--- config.mk ---
export PLATFORM = asap7
export DESIGN_NAME = nova_alc_ctrl
export DESIGN_NICKNAME = d
export VERILOG_FILES = /design/src/rtl/nova_alc_ctrl_pkg.sv /design/src/rtl/nova_alc_ctrl.sv
export SDC_FILE = /design/constraint.sdc
export NUM_CORES = 1
export LEC_CHECK = 0
export ABC_CLOCK_PERIOD_IN_PS = 320
export BUFFER_PORTS_ARGS = -buffer_cell BUFx2_ASAP7_75t_R
export CORE_ASPECT_RATIO = 1.2
export CORE_MARGIN = 1
export CORE_UTILIZATION = 49
export CORNER = TC
export CTS_CLUSTER_SIZE = 28
export DETAILED_ROUTE_END_ITERATION = 16
export GPL_TIMING_DRIVEN = 0
export PLACE_DENSITY = 0.95
export SLEW_MARGIN = 20
export SYNTH_ARGS = -nofsm -noshare
export SYNTH_HDL_FRONTEND = slang
export SYNTH_SLANG_ARGS = --single-unit
--- constraint.sdc ---
# times in ps, capacitances in fF
create_clock -name pclk -period 320 [get_ports pclk]
set_input_delay 16 -clock pclk [delete_from_list [all_inputs] [get_ports pclk]]
set_output_delay 16 -clock pclk [all_outputs]
set_load 3 [all_outputs]
--- src/rtl/nova_alc_ctrl_pkg.sv ---
// NOVA ALC shared definitions: instruction field layout, field encodings,
// sequencer state encoding and small field-extraction helpers.
package nova_defs;

   // Instruction word is numbered [0:15], bit 0 is the MSB.
   localparam int ALC_BIT_CLASS  = 0;
   localparam int ALC_ACS_HI     = 1;
   localparam int ALC_ACS_LO     = 2;
   localparam int ALC_ACD_HI     = 3;
   localparam int ALC_ACD_LO     = 4;
   localparam int ALC_FUNC_HI    = 5;
   localparam int ALC_FUNC_LO    = 7;
   localparam int ALC_SHIFT_HI   = 8;
   localparam int ALC_SHIFT_LO   = 9;
   localparam int ALC_CARRY_HI   = 10;
   localparam int ALC_CARRY_LO   = 11;
   localparam int ALC_BIT_NOLOAD = 12;
   localparam int ALC_SKIP_HI    = 13;
   localparam int ALC_SKIP_LO    = 15;

   typedef enum logic [2:0] {
      ALC_FN_COM = 3'd0,
      ALC_FN_NEG = 3'd1,
      ALC_FN_MOV = 3'd2,
      ALC_FN_INC = 3'd3,
      ALC_FN_ADC = 3'd4,
      ALC_FN_SUB = 3'd5,
      ALC_FN_ADD = 3'd6,
      ALC_FN_AND = 3'd7
   } alc_func_e;

   typedef enum logic [1:0] {
      ALC_SH_NONE = 2'd0,
      ALC_SH_L    = 2'd1,
      ALC_SH_R    = 2'd2,
      ALC_SH_S    = 2'd3
   } alc_shift_e;

   typedef enum logic [1:0] {
      ALC_CY_KEEP = 2'd0,
      ALC_CY_Z    = 2'd1,
      ALC_CY_O    = 2'd2,
      ALC_CY_C    = 2'd3
   } alc_carry_e;

   typedef enum logic [2:0] {
      ALC_SK_NEVER = 3'd0,
      ALC_SK_SKP   = 3'd1,
      ALC_SK_SZC   = 3'd2,
      ALC_SK_SNC   = 3'd3,
      ALC_SK_SZR   = 3'd4,
      ALC_SK_SNR   = 3'd5,
      ALC_SK_SEZ   = 3'd6,
      ALC_SK_SBN   = 3'd7
   } alc_skip_e;

   typedef enum logic [1:0] {
      NOVA_ALC_IDLE = 2'd0,
      NOVA_ALC_READ = 2'd1,
      NOVA_ALC_EXEC = 2'd2,
      NOVA_ALC_WB   = 2'd3
   } alc_state_e;

   function automatic logic [1:0] alc_acs(input logic [0:15] w);
      return w[ALC_ACS_HI:ALC_ACS_LO];
   endfunction

   function automatic logic [1:0] alc_acd(input logic [0:15] w);
      return w[ALC_ACD_HI:ALC_ACD_LO];
   endfunction

   function automatic logic alc_noload(input logic [0:15] w);
      return w[ALC_BIT_NOLOAD];
   endfunction

   function automatic logic alc_is_alc(input logic [0:15] w);
      return w[ALC_BIT_CLASS];
   endfunction

endpackage

--- src/rtl/nova_alc_ctrl.sv ---
// NOVA ALC instruction sequencer: IDLE -> READ -> EXEC -> WB.
// Reads ACS/ACD from the registered accumulator file, presents them to the
// external ALU, registers the ALU outputs and writes back in WB. Owns the
// architectural carry flag. Non-ALC words short-circuit READ -> WB as errors.
module nova_alc_ctrl
   import nova_defs::*;
#(
   parameter int WIDTH = 16
) (
   input  logic             pclk,
   input  logic             prst,
   input  logic             ctl_start,
   input  logic [0:15]      ctl_inst,
   output logic             ctl_busy,
   output logic             ctl_done,
   output logic             ctl_skip,
   output logic             ctl_err,
   output logic [1:0]       rf_raddr_s,
   output logic [1:0]       rf_raddr_d,
   input  logic [0:WIDTH-1] rf_rdata_s,
   input  logic [0:WIDTH-1] rf_rdata_d,
   output logic             rf_we,
   output logic [1:0]       rf_waddr,
   output logic [0:WIDTH-1] rf_wdata,
   output logic [0:15]      alu_inst,
   output logic [0:WIDTH-1] alu_op1,
   output logic [0:WIDTH-1] alu_op2,
   output logic             alu_cin,
   input  logic [0:WIDTH-1] alu_result,
   input  logic             alu_cout,
   input  logic             alu_skip,
   output logic             carry
);

   alc_state_e       state_q, state_d;
   logic [0:15]      inst_q, inst_d;
   logic [0:WIDTH-1] res_q, res_d;
   logic             cout_q, cout_d;
   logic             skip_q, skip_d;
   logic             err_q, err_d;
   logic             carry_q, carry_d;
   logic             wb_write_s;

   // State and datapath registers; reset drops any in-flight instruction.
   always_ff @(posedge pclk or posedge prst) begin
      if (prst) begin
         state_q <= NOVA_ALC_IDLE;
         inst_q  <= 16'h0000;
         res_q   <= '0;
         cout_q  <= 1'b0;
         skip_q  <= 1'b0;
         err_q   <= 1'b0;
         carry_q <= 1'b0;
      end else begin
         state_q <= state_d;
         inst_q  <= inst_d;
         res_q   <= res_d;
         cout_q  <= cout_d;
         skip_q  <= skip_d;
         err_q   <= err_d;
         carry_q <= carry_d;
      end
   end

   // Write-back qualifier: a loading, well-formed ALC instruction.
   assign wb_write_s = ~err_q & ~alc_noload(inst_q);

   // Next-state logic plus state-decoded outputs (no path from ctl_start).
   always_comb begin
      state_d    = state_q;
      inst_d     = inst_q;
      res_d      = res_q;
      cout_d     = cout_q;
      skip_d     = skip_q;
      err_d      = err_q;
      carry_d    = carry_q;

      ctl_busy   = 1'b1;
      ctl_done   = 1'b0;
      ctl_skip   = 1'b0;
      ctl_err    = 1'b0;
      rf_raddr_s = 2'd0;
      rf_raddr_d = 2'd0;
      rf_we      = 1'b0;
      rf_waddr   = 2'd0;
      rf_wdata   = '0;
      alu_inst   = 16'h0000;
      alu_op1    = '0;
      alu_op2    = '0;
      alu_cin    = 1'b0;
      carry      = carry_q;

      case (state_q)
         NOVA_ALC_IDLE: begin
            ctl_busy = 1'b0;
            if (ctl_start) begin
               inst_d  = ctl_inst;
               err_d   = 1'b0;
               state_d = NOVA_ALC_READ;
            end else begin
               state_d = NOVA_ALC_IDLE;
            end
         end
         NOVA_ALC_READ: begin
            rf_raddr_s = alc_acs(inst_q);
            rf_raddr_d = alc_acd(inst_q);
            if (!alc_is_alc(inst_q)) begin
               err_d   = 1'b1;
               state_d = NOVA_ALC_WB;
            end else begin
               state_d = NOVA_ALC_EXEC;
            end
         end
         NOVA_ALC_EXEC: begin
            // File data addressed in READ is valid now; hold the addresses
            // so the operands stay stable for the whole cycle.
            rf_raddr_s = alc_acs(inst_q);
            rf_raddr_d = alc_acd(inst_q);
            alu_inst   = inst_q;
            alu_op1    = rf_rdata_s;
            alu_op2    = rf_rdata_d;
            alu_cin    = carry_q;
            res_d      = alu_result;
            cout_d     = alu_cout;
            skip_d     = alu_skip;
            state_d    = NOVA_ALC_WB;
         end
         NOVA_ALC_WB: begin
            ctl_done = 1'b1;
            ctl_err  = err_q;
            ctl_skip = ~err_q & skip_q;
            if (wb_write_s) begin
               rf_we    = 1'b1;
               rf_waddr = alc_acd(inst_q);
               rf_wdata = res_q;
               carry_d  = cout_q;
            end else begin
               rf_we    = 1'b0;
            end
            state_d = NOVA_ALC_IDLE;
         end
         default: begin
            ctl_busy = 1'b0;
            state_d  = NOVA_ALC_IDLE;
         end
      endcase
   end

endmodule

* After elaboration in Yosys (flattened, before gate mapping)
Index checks and enable logic that the tools add are counted.
** Operators by class
- Eq/ne operators :: 5
- Mux-type cells :: 22
- Bitwise gates (word level) :: 4
- Reductions and logical operators :: 6
** Operators with widths (number)
- 2-to-1 mux 16 bit :: 5
- 2-to-1 mux 1 bit :: 11
- 2-to-1 mux 2 bit :: 4
- case mux 2 bit (4 select lines) :: 1
- == test 2 bit, second input constant :: 2
- != test 2 bit, second input constant :: 2
- AND reduction 2 bit :: 2
- AND reduction 3 bit :: 1
- bitwise AND 1 bit :: 2
- == test 2 x 1 -> 1 bit, second input constant :: 1
- logical NOT 2 bit :: 1
- inverter 1 bit :: 2
- case mux 1 bit (2 select lines) :: 1
- nonzero test 2 bit :: 1
- OR reduction 2 bit :: 1
** Word-level totals
- Flip-flop bits (word level) :: 38
- Bits of input ports :: 69
- Output and inout bits :: 77
- Logic and storage cells :: 44

* Depth between registers and ports, before layout
Gate-level depths: netlist of run 1.
- Depth after elaboration :: 4
- Depth in mapped cells :: 5
- Depth with buffers taken out :: 3

* Least setup slack after synthesis of run 1
Ideal clock, no wire load.
- Path kind :: register -> output
- Start :: reg state_q[1]
- End :: out rf_waddr[0]
- Data arrival time :: 179.6 ps
- Required time :: 304.0 ps
- Path slack :: 124.4 ps
- Stages on the path, launching flop included :: 5
- Buffers on the path :: 2
- Cells stage by stage :: DFFASRHQNx1 > BUFx6f > OR4x1 > BUFx6f > NOR2x1
** Between the ends
- Longest elaborated chain between the ends :: 2
** RTL lines
- start: declaration :: RTL line nova_alc_ctrl.sv:35 : alc_state_e state_q, state_d;
- start signal: assignment :: RTL line nova_alc_ctrl.sv:55 : state_q <= state_d;
- == test 2 bit :: RTL line nova_alc_ctrl.sv:93 : case (state_q)
- 2-to-1 mux 2 bit :: RTL line nova_alc_ctrl.sv:93
- end: declaration :: RTL line nova_alc_ctrl.sv:23 : output logic [1:0] rf_waddr,
No other way between the ends.

* Worst setup path in the final report of run 1
- Start :: reg state_q[1]
- End :: out alu_inst[2] (netlist bit)
** Between the ends
- Longest elaborated chain between the ends :: 2
** RTL lines
- == test 2 bit :: RTL line nova_alc_ctrl.sv:93
- 2-to-1 mux 16 bit :: RTL line nova_alc_ctrl.sv:93
- end: declaration :: RTL line nova_alc_ctrl.sv:25 : output logic [0:15] alu_inst,
No other way between the ends.

==> impl_metrics.csv, run 1 <==
group,metric,value,unit
layout,fillers,279,
grt,grt_pass1_vias,3001,
route,drtAntennaViolNets,0,
cts,cts_root_buffer,"BUFx2",
synthesis,synthArstFlopShare,1.00,
setup_path,crit_arrival,278,ps
die,die_area,102,µm²
layout,nets,542,
sta,min_period,294,ps
die,io_pins,146,
grt,grt_pass1_wl,1420,µm
run,drv_cap,0,
place,port_buffers,145,
hold_path,hold_path.class,"in -> reg",
setup_path,crit_path_end_kind,"primary output",
place,place_congestion,0.562,
synthesis,synth_area_per_cell,0.134,µm²
route,vias_per_cell,5.86,
cts,clockBufferDepth,2,
layout,fin_util,0.791,
layout,areaGrowthSynthToFinish,56.0,%
setup_path,crit_family,"buffers and inverters",
synthesis,synth_simple_gate_area_frac,0.323,
route,vias,3150,
sta,finalSetupTns,0,ps
power,power_density,21100,nW/µm²
die,num_rows,32,
sta,worst_slew_pin_slew,167,ps
grt,grt_use_total,0.108,
cts,cts_tree,"built",
synthesis,synthXorXnorAreaFrac,0.00498,
setup_path,worst-setup-path-type,"reg -> out",
setup_path,reg2reg_from,"state_q[1]",
cts,post_cts_resized,0,
setup_path,crit_start,"state_q[1]",
synthesis,yosysTopAreaCellShare,0.447,
sta,fmax,3400,MHz
sta,setup_violations,0,
route,wire_per_inst,1.78,µm
synthesis,synthTopCellsByCount,"DFFASRHQNx1 (38), NOR2x1 (37), OA21x2 (36)",
die,start_util,0.507,
setup_path,cp-start-kind,"register",
sta,hold_viol_final,0,
synthesis,yosysMostFrequentCell,"DFFASRHQNx1",
cts,clock_sinks,38,
layout,diodes,0,
layout,drive_above_1_share,0.549,
synthesis,synth_warnings,1,
synthesis,yosysTopAreaCell,"DFFASRHQNx1",
die,die_y,10.9,µm
synthesis,synth_cell_type_count,23,
synthesis,syn_inst,241,
sta,fin_worst_skew,4.40,ps
cts,clk_latency,52,ps
die,core-area,63.5,µm²
power,ir_drop,5720,µV
route,drc,0,
synthesis,synthAdderAreaFrac,0,
setup_path,ff2ff_setup_slack,108,ps
synthesis,ys_seq_elements,38,
setup_path,path_cells,"BUFx6f > INVx4 > NAND2x2 > BUFx3 > NOR2x1 > BUFx2",
synthesis,synth_compound_area_frac,0.127,
cts,htreeDepth,2,
route,drt_iter0_drc,45,
cts,cts_made_buffers,5,
route,drt-m2-wl,304,µm
hold_path,min-delay-start,"alu_result[14]",
sta,drv_slew,0,
setup_path,crit_required,304,ps
cts,cts_setup_buffers,0,
synthesis,synth_flop_cell,"DFFASRHQNx1",
die,die_w,9.40,µm
setup_path,path_buf_inv,4,
setup_path,cpMaxStageDelayCell,"DFFASRHQNx1",
sta,max-slew-margin-rel,0.478,
sta,min_period_over_period,0.919,
setup_path,max_stage_delay,64,ps
synthesis,synth_area_leaders,"DFFASRHQNx1 (45%), OA21x2 (11%), NOR2x1 (10%)",
route,wl,956,µm
route,drtPass1Iterations,2,
grt,overflow,0,
route,routed-wl-m3,451,µm
route,wl_m4,146,µm
synthesis,synth_comb_area_leader,"simple AND/OR/NAND/NOR gates",
sta,rsz0062_at_grt,"no",
synthesis,synth-seq-area-share,0.447,
status,status,"complete, no violations",
cts,clk_pin_slew_worst_paths,34,ps
grt,grt_max_degree,39,
place,dpl.hpwl,680,µm
synthesis,syn_area,32.2,µm²
setup_path,critPathMaxFanout,10,
power,leakage,39.2,nW
## layer usage
| layer | global-route usage | vias up | share of wire |
|---|---|---|---|
| M4 | 0.0495 | 51 | 0.15 |
| M2 | 0.209 | 1622 | 0.32 |
| M5 | 0.0446 | 0 | 0.056 |
| M6 | 0 | 0 | 0 |
| M3 | 0.224 | 278 | 0.47 |
| M1 | - | 1199 | - |
| M7 | 0 | - | 0 |
## timing repair
item / in CTS / in global routing
setup endpoints to repair: 0 / 0
hold buffers: 35 / 8
endpoints found under the hold margin: 57 / 8
## per-stage QoR
stage                     total power, mW  instance area [µm²]  std cells  hold WS [ps]  setup slack (ps)
after floorplan                     0.795                 33.8        278          26.7               124
after global placement              0.951                 46.2        487          43.1              98.9
after detailed placement            0.959                 46.3        487          43.3              94.7
after CTS                            1.05                 49.6        530         0.128              29.9
after global routing                 1.09                 50.2        538         0.104              15.4
final                                1.06                 50.2        538          1.63              25.9
## cell families (layout without fill, tap and decap cells)
logic type / count (synthesis) / count (layout)
other: 1 / 38
AND/OR/NAND/NOR: 114 / 114
flip-flops: 38 / 38
XOR/XNOR: 1 / 1
buffers and inverters: 47 / 243
AO/OA/AOI/OAI: 40 / 40
## final timing paths
check,end,cells after the start
min in group asynchronous,res_q[9],3
hold reg to reg,carry,1
setup reg to reg,res_q[7],5
max in group asynchronous,res_q[2],3
setup / recovery,alu_inst[2],6
hold / removal,res_q[14],3
## placed cells by master, fill, tap and decap left out, drive strengths merged
cell type | netlist | layout
OA21 | 36 | 36
OR4 | 1 | 1
AND2 | 1 | 1
DFFASRHQN | 38 | 38
BUF | 20 | 216
AND3 | 35 | 35
XNOR2 | 1 | 1
INV | 27 | 27
NOR2 | 38 | 38
AO21 | 2 | 2
TIEHI | 1 | 38
OR3 | 19 | 19
AND5 | 1 | 1
NAND2 | 18 | 18
NAND3 | 1 | 1
AOI21 | 2 | 2
## state kept, by name, indices dropped and copies added, names as in the netlist
| name | count |
|---|---|
| carry | 1 |
| cout_q | 1 |
| err_q | 1 |
| inst_q | 16 |
| res_q | 16 |
| skip_q | 1 |
| state_q | 2 |
## where the power goes
part | total, mW | internal, mW | switching (mW)
clock network | 0.0878 | 0.0424 | 0.0454
logic | 0.666 | 0.302 | 0.364
registers | 0.307 | 0.247 | 0.0600
## cell type report
class | instances | area, µm² | area share
multi-input cells | 155 | 14.6 | 0.292
flip-flops and latches | 38 | 14.4 | 0.287
repair buffers | 188 | 13.7 | 0.273
plain buffers | 20 | 1.87 | 0.0372
well taps | 64 | 1.87 | 0.0372
tie cells | 38 | 1.66 | 0.0331
inverters | 27 | 1.25 | 0.0250
clock buffers | 8 | 0.816 | 0.0163
## worst min-delay path, stage by stage
cell and delay [ps]:
BUFx2 15, OR3x1 27, OA21x2 17
(Power assumes the default switching activity.)
==> inputs of run 2 (changes only) <==
- CORE_UTILIZATION: 49 -> 45
- PLACE_DENSITY: 0.95 -> 0.89
==> run 2 against run 1 <==
Setup slack better by 2.7 ps. Register-to-register slack lost 6 ps. Sequential power hardly changed. Clock power fell by 14%. Maximum frequency increased by 0.91%. Via count is 2.9% lower. Die area increased by 7.1%. Largest power group unchanged.
==> impl_metrics.csv, run 2 (synthesis results as in run 1) <==
group,metric,value,unit
power,swShare,0.446,
grt,grt_max_degree,39,
place,port_buffers,145,
cts,clockBufferDepth,2,
status,status,"complete, no violations",
run,drv_cap,0,
cts,clock_sinks,38,
setup_path,path_cells,"BUFx6f > INVx4 > NAND2x2 > BUFx3 > NOR2x1 > BUFx2",
cts,post_cts_resized,0,
layout,layout_commonest_cell,"BUFx2",
power,p_comb_frac,0.634,
sta,fmax,3430,MHz
cts,cts_setup_buffers,0,
setup_path,crit_required,304,ps
route,drtPass1Iterations,2,
sta,hold_viol_final,0,
cts,ctsHoldBuffers,40,
setup_path,crit_arrival,275,ps
grt,grt_pass1_vias,3006,
route,drt_iter0_drc,56,
power,power_density,20600,nW/µm²
cts,clk_pin_slew_worst_paths,37,ps
sta,max-slew-margin-rel,0.491,
layout,fin_util,0.719,
place,dpl.hpwl,677,µm
setup_path,cp.depth,6,
setup_path,max_stage_delay,65,ps
cts,cts_tree,"built",
die,io_pins,146,
cts,cts_root_buffer,"BUFx2",
power,clkPwrFrac,0.073,
route,drtAntennaViolNets,0,
layout,top_regs,"inst_q (16), res_q (16), state_q (2)",
route,vias_per_cell,5.58,
setup_path,path_buf_inv,4,
grt,overflow,0,
setup_path,reg2regPathDepth,5,
route,wire_per_inst,1.63,µm
power,sequentialPowerShare,0.293,
die,start_util,0.457,
sta,min_period,291,ps
layout,drive_above_1_share,0.554,
cts,clk_latency,54,ps
sta,min_period_over_period,0.911,
layout,fillers,366,
layout,areaGrowthSynthToFinish,57.3,%
layout,nets,548,
setup_path,crit_family,"buffers and inverters",
sta,finalSetupTns,0,ps
power,ir_drop,5440,µV
setup_path,crit_path_end_kind,"primary output",
sta,worst_slew_pin_slew,163,ps
setup_path,cpMaxStageDelayCell,"DFFASRHQNx1",
setup_path,critPathMaxFanout,10,
layout,most-common-layout-cells,"BUFx2 (207), DFFASRHQNx1 (38), TIEHIx1 (38)",
route,wl,894,µm
route,drc,0,
power,leakage,39.4,nW
place,place_congestion,0.560,
die,die_y,11.3,µm
grt,grt_use_total,0.0986,
hold_path,hold_path.class,"in -> reg",
sta,drv_slew,0,
die,num_rows,34,
sta,rsz0062_at_grt,"no",
power,switchingPower,0.465,mW
grt,grt_pass1_wl,1400,µm
die,die_area,110,µm²
setup_path,cp-start-kind,"register",
cts,htreeDepth,2,
cts,cts_made_buffers,5,
die,core-area,70.4,µm²
route,vias,3058,
power,p_int,0.579,mW
hold_path,hold_depth,3,
layout,diodes,0,
setup_path,worst-setup-path-type,"reg -> out",
die,die_w,9.72,µm
sta,fin_worst_skew,5.84,ps
sta,setup_violations,0,
-- run 2: changes by cell type in the layout (fill, tap and decap cells not counted), sizes merged --
| cell | previous run | this run |
|---|---|---|
| INV | 27 | 29 |
| BUF | 216 | 220 |
-- run 2: per-stage QoR --
stage               hold slack (ps)  cells  worst slack (ps)  cell area (µm²)  total power [mW]
detailed placement             43.3    491              94.5             46.4             0.962
finish                         2.74    548              28.5             50.6              1.04
CTS                           0.142    539              28.1             50.0              1.04
floorplan                      26.7    278               124             33.8             0.795
global route                 -0.154    548              18.0             50.6              1.08
global placement               43.2    491              96.8             46.4             0.954
-- run 2: final timing paths --
path / from / to / slack (ps)
setup reg to reg: state_q[1] / res_q[8] / 102
hold reg to reg: carry / carry / 57
min in group asynchronous: prst / res_q[11] / 8
max in group asynchronous: prst / res_q[3] / 271
hold / removal: alu_result[14] / res_q[14] / 3
setup / recovery: state_q[1] / alu_inst[1] / 29
-- run 2: cell type report --
| cell class | instances | area (µm²) | area share |
|---|---|---|---|
| Buffer | 20 | 1.87 | 0.0369 |
| Clock buffer | 6 | 0.539 | 0.0107 |
| Clock inverter | 2 | 0.146 | 0.00288 |
| Inverter | 27 | 1.25 | 0.0248 |
| Multi-Input combinational cell | 155 | 14.6 | 0.289 |
| Sequential cell | 38 | 14.4 | 0.284 |
| Tap cell | 68 | 1.98 | 0.0392 |
| Tie cell | 38 | 1.66 | 0.0328 |
| Timing Repair Buffer | 194 | 14.1 | 0.279 |
-- run 2: per-layer routing --
layer | up-vias | wire [µm] | GRT usage
M1 | 1211 | - | -
M2 | 1536 | 308 | 0.199
M3 | 252 | 433 | 0.211
M4 | 59 | 110 | 0.0415
M5 | 0 | 42 | 0.0294
M6 | 0 | 0 | 0
M7 | - | 0 | 0
-- run 2: tightest hold or removal path: stages --
cell and delay [ps]:
BUFx2 15, OR3x1 27, OA21x2 17
-- run 2: power groups by stage --
stage          Clock, mW  Combinational [mW]  Sequential [mW]
6_report          0.0758               0.662            0.306
5_1_grt           0.0802               0.692            0.310
4_1_cts           0.0765               0.661            0.306
3_5_place_dp           0               0.652            0.311
3_3_place_gp           0               0.644            0.310
2_1_floorplan          0               0.491            0.304
==> inputs of run 3 (changes only) <==
- HOLD_SLACK_MARGIN: default -> 5.0
- PLACE_DENSITY: 0.89 -> default
- PLACE_DENSITY_LB_ADDON: default -> 0.2
==> run 3 against run 2 <==
Sequential power is essentially flat. Clock power shrank 15%. First-iteration DRC count shrank 45%. Critical endpoint is now alu_inst[8].
==> impl_metrics.csv, run 3 (synthesis results as in run 1) <==
group,metric,value,unit
status,status,"complete, no violations",
sta,fmax,3480,MHz
sta,fin_ws,32.5,ps
layout,areaGrowthSynthToFinish,58.7,%
grt,grt_pass1_vias,3145,
cts,clockBufferDepth,2,
layout,layout_commonest_cell,"BUFx2",
sta,max-slew-margin-rel,0.746,
route,wire_per_inst,1.57,µm
layout,diodes,0,
layout,top_regs,"inst_q (16), res_q (16), state_q (2)",
cts,clk_pin_slew_worst_paths,32,ps
sta,worst_slew_pin_slew,81.3,ps
die,num_rows,34,
power,leakage,39.8,nW
place,dpl.hpwl,657,µm
setup_path,crit_required,304,ps
setup_path,cp-start-kind,"register",
sta,hold_viol_final,0,
power,power_density,20200,nW/µm²
power,power,1.03,mW
route,wl,870,µm
place,port_buffers,145,
hold_path,hold_path.class,"in -> async",
layout,register_area,14.4,µm²
run,drv_cap,0,
die,die_y,11.3,µm
route,drc,0,
cts,clock_sinks,38,
grt,grt_pass1_wl,1360,µm
sta,drv_slew,0,
place,place_congestion,0.539,
cts,cts_setup_buffers,0,
cts,cts_made_buffers,5,
setup_path,crit_path_end_kind,"primary output",
cts,htreeDepth,2,
route,vias,3088,
layout,fin_cells,553,
layout,most-common-layout-cells,"BUFx2 (214), DFFASRHQNx1 (38), TIEHIx1 (38)",
die,start_util,0.457,
sta,setup_violations,0,
route,drtAntennaViolNets,0,
route,vias_per_cell,5.58,
die,core-area,70.4,µm²
layout,drive_above_1_share,0.559,
cts,clk_latency,51,ps
die,die_w,9.72,µm
cts,cts_root_buffer,"BUFx2",
sta,rsz0062_at_grt,"no",
cts,cts_tree,"built",
sta,min_period_over_period,0.898,
place,place_ws,95.7,ps
grt,grt_use_total,0.0959,
layout,multi_input_area,14.6,µm²
place,dp_cells,492,
die,die_area,110,µm²
setup_path,critPathMaxFanout,10,
grt,grt_max_degree,23,
sta,fin_worst_skew,4.47,ps
route,wl_m4,87,µm
cts,post_cts_resized,0,
route,routed-wl-m3,413,µm
setup_path,crit_arrival,272,ps
layout,fillers,383,
route,drt_iter0_drc,31,
power,ir_drop,4120,µV
setup_path,worst-setup-path-type,"reg -> out",
route,drtPass1Iterations,4,
die,io_pins,146,
sta,finalSetupTns,0,ps
route,drt-m2-wl,282,µm
grt,overflow,0,
sta,min_period,288,ps
layout,nets,554,
==> run 3: cell count changes in the layout (fill, tap and decap cells not counted) <==
cell / before / now
INVx3: 2 / 0
BUFx2: 207 / 214
BUFx12f: 0 / 1
BUFx8: 1 / 0
==> run 3: layout make-up <==
| type | count | share of cell area |
|---|---|---|
| plain buffers | 20 | 0.0365 |
| clock buffers | 7 | 0.00999 |
| inverters | 27 | 0.0245 |
| multi-input cells | 155 | 0.287 |
| flip-flops and latches | 38 | 0.282 |
| well taps | 68 | 0.0388 |
| tie cells | 38 | 0.0325 |
| repair buffers | 200 | 0.289 |
==> run 3: through the flow <==
| stage | area [µm²] | hold WS, ps | utilization |
|---|---|---|---|
| floorplan | 33.8 | 26.7 | - |
| global placement | 46.4 | 43.1 | 0.659 |
| detailed placement | 46.6 | 36.3 | 0.663 |
| CTS | 51.0 | 6.97 | 0.725 |
| global route | 51.1 | 8.16 | 0.726 |
| finish | 51.1 | 8.78 | 0.726 |
==> run 3: what timing repair did <==
action | in CTS | in global routing
setup endpoints to repair | 0 | 0
endpoints found under the hold margin | 52 | 1
hold buffers | 53 | 1
==> run 3: metal layers <==
metal  vias to the layer above  global-route usage  part of all wire
M3                         215               0.193              0.47
M2                        1551               0.186              0.32
M1                        1222                   -                 -
M6                           0                   0                 0
M7                           -                   0                 0
M5                           0              0.0478             0.099
M4                         100              0.0459              0.10
==> run 3: path summary, 6_finish.rpt <==
| kind | startpoint | end | slack [ps] | cells after the start |
|---|---|---|---|---|
| hold / removal | prst | inst_q[13] | 9 | 4 |
| min in group pclk | ctl_inst[5] | inst_q[5] | 15 | 4 |
| hold reg to reg | carry | carry | 58 | 1 |
| max in group asynchronous | prst | res_q[15] | 244 | 5 |
| setup reg to reg | state_q[1] | res_q[7] | 104 | 5 |
| setup / recovery | state_q[1] | alu_inst[8] | 32 | 6 |
==> run 3: worst max-delay path: stages (launching register included) <==
cell and delay, ps:
DFFASRHQNx1 63, BUFx6f 28, INVx4 16, NAND2x2 25, BUFx3 40, NOR2x1 16
BUFx2 26
==> run 3: report_power, final <==
part	internal, mW	switching [mW]
clock	0.0221	0.0420
sequential	0.248	0.0584
combinational	0.304	0.359
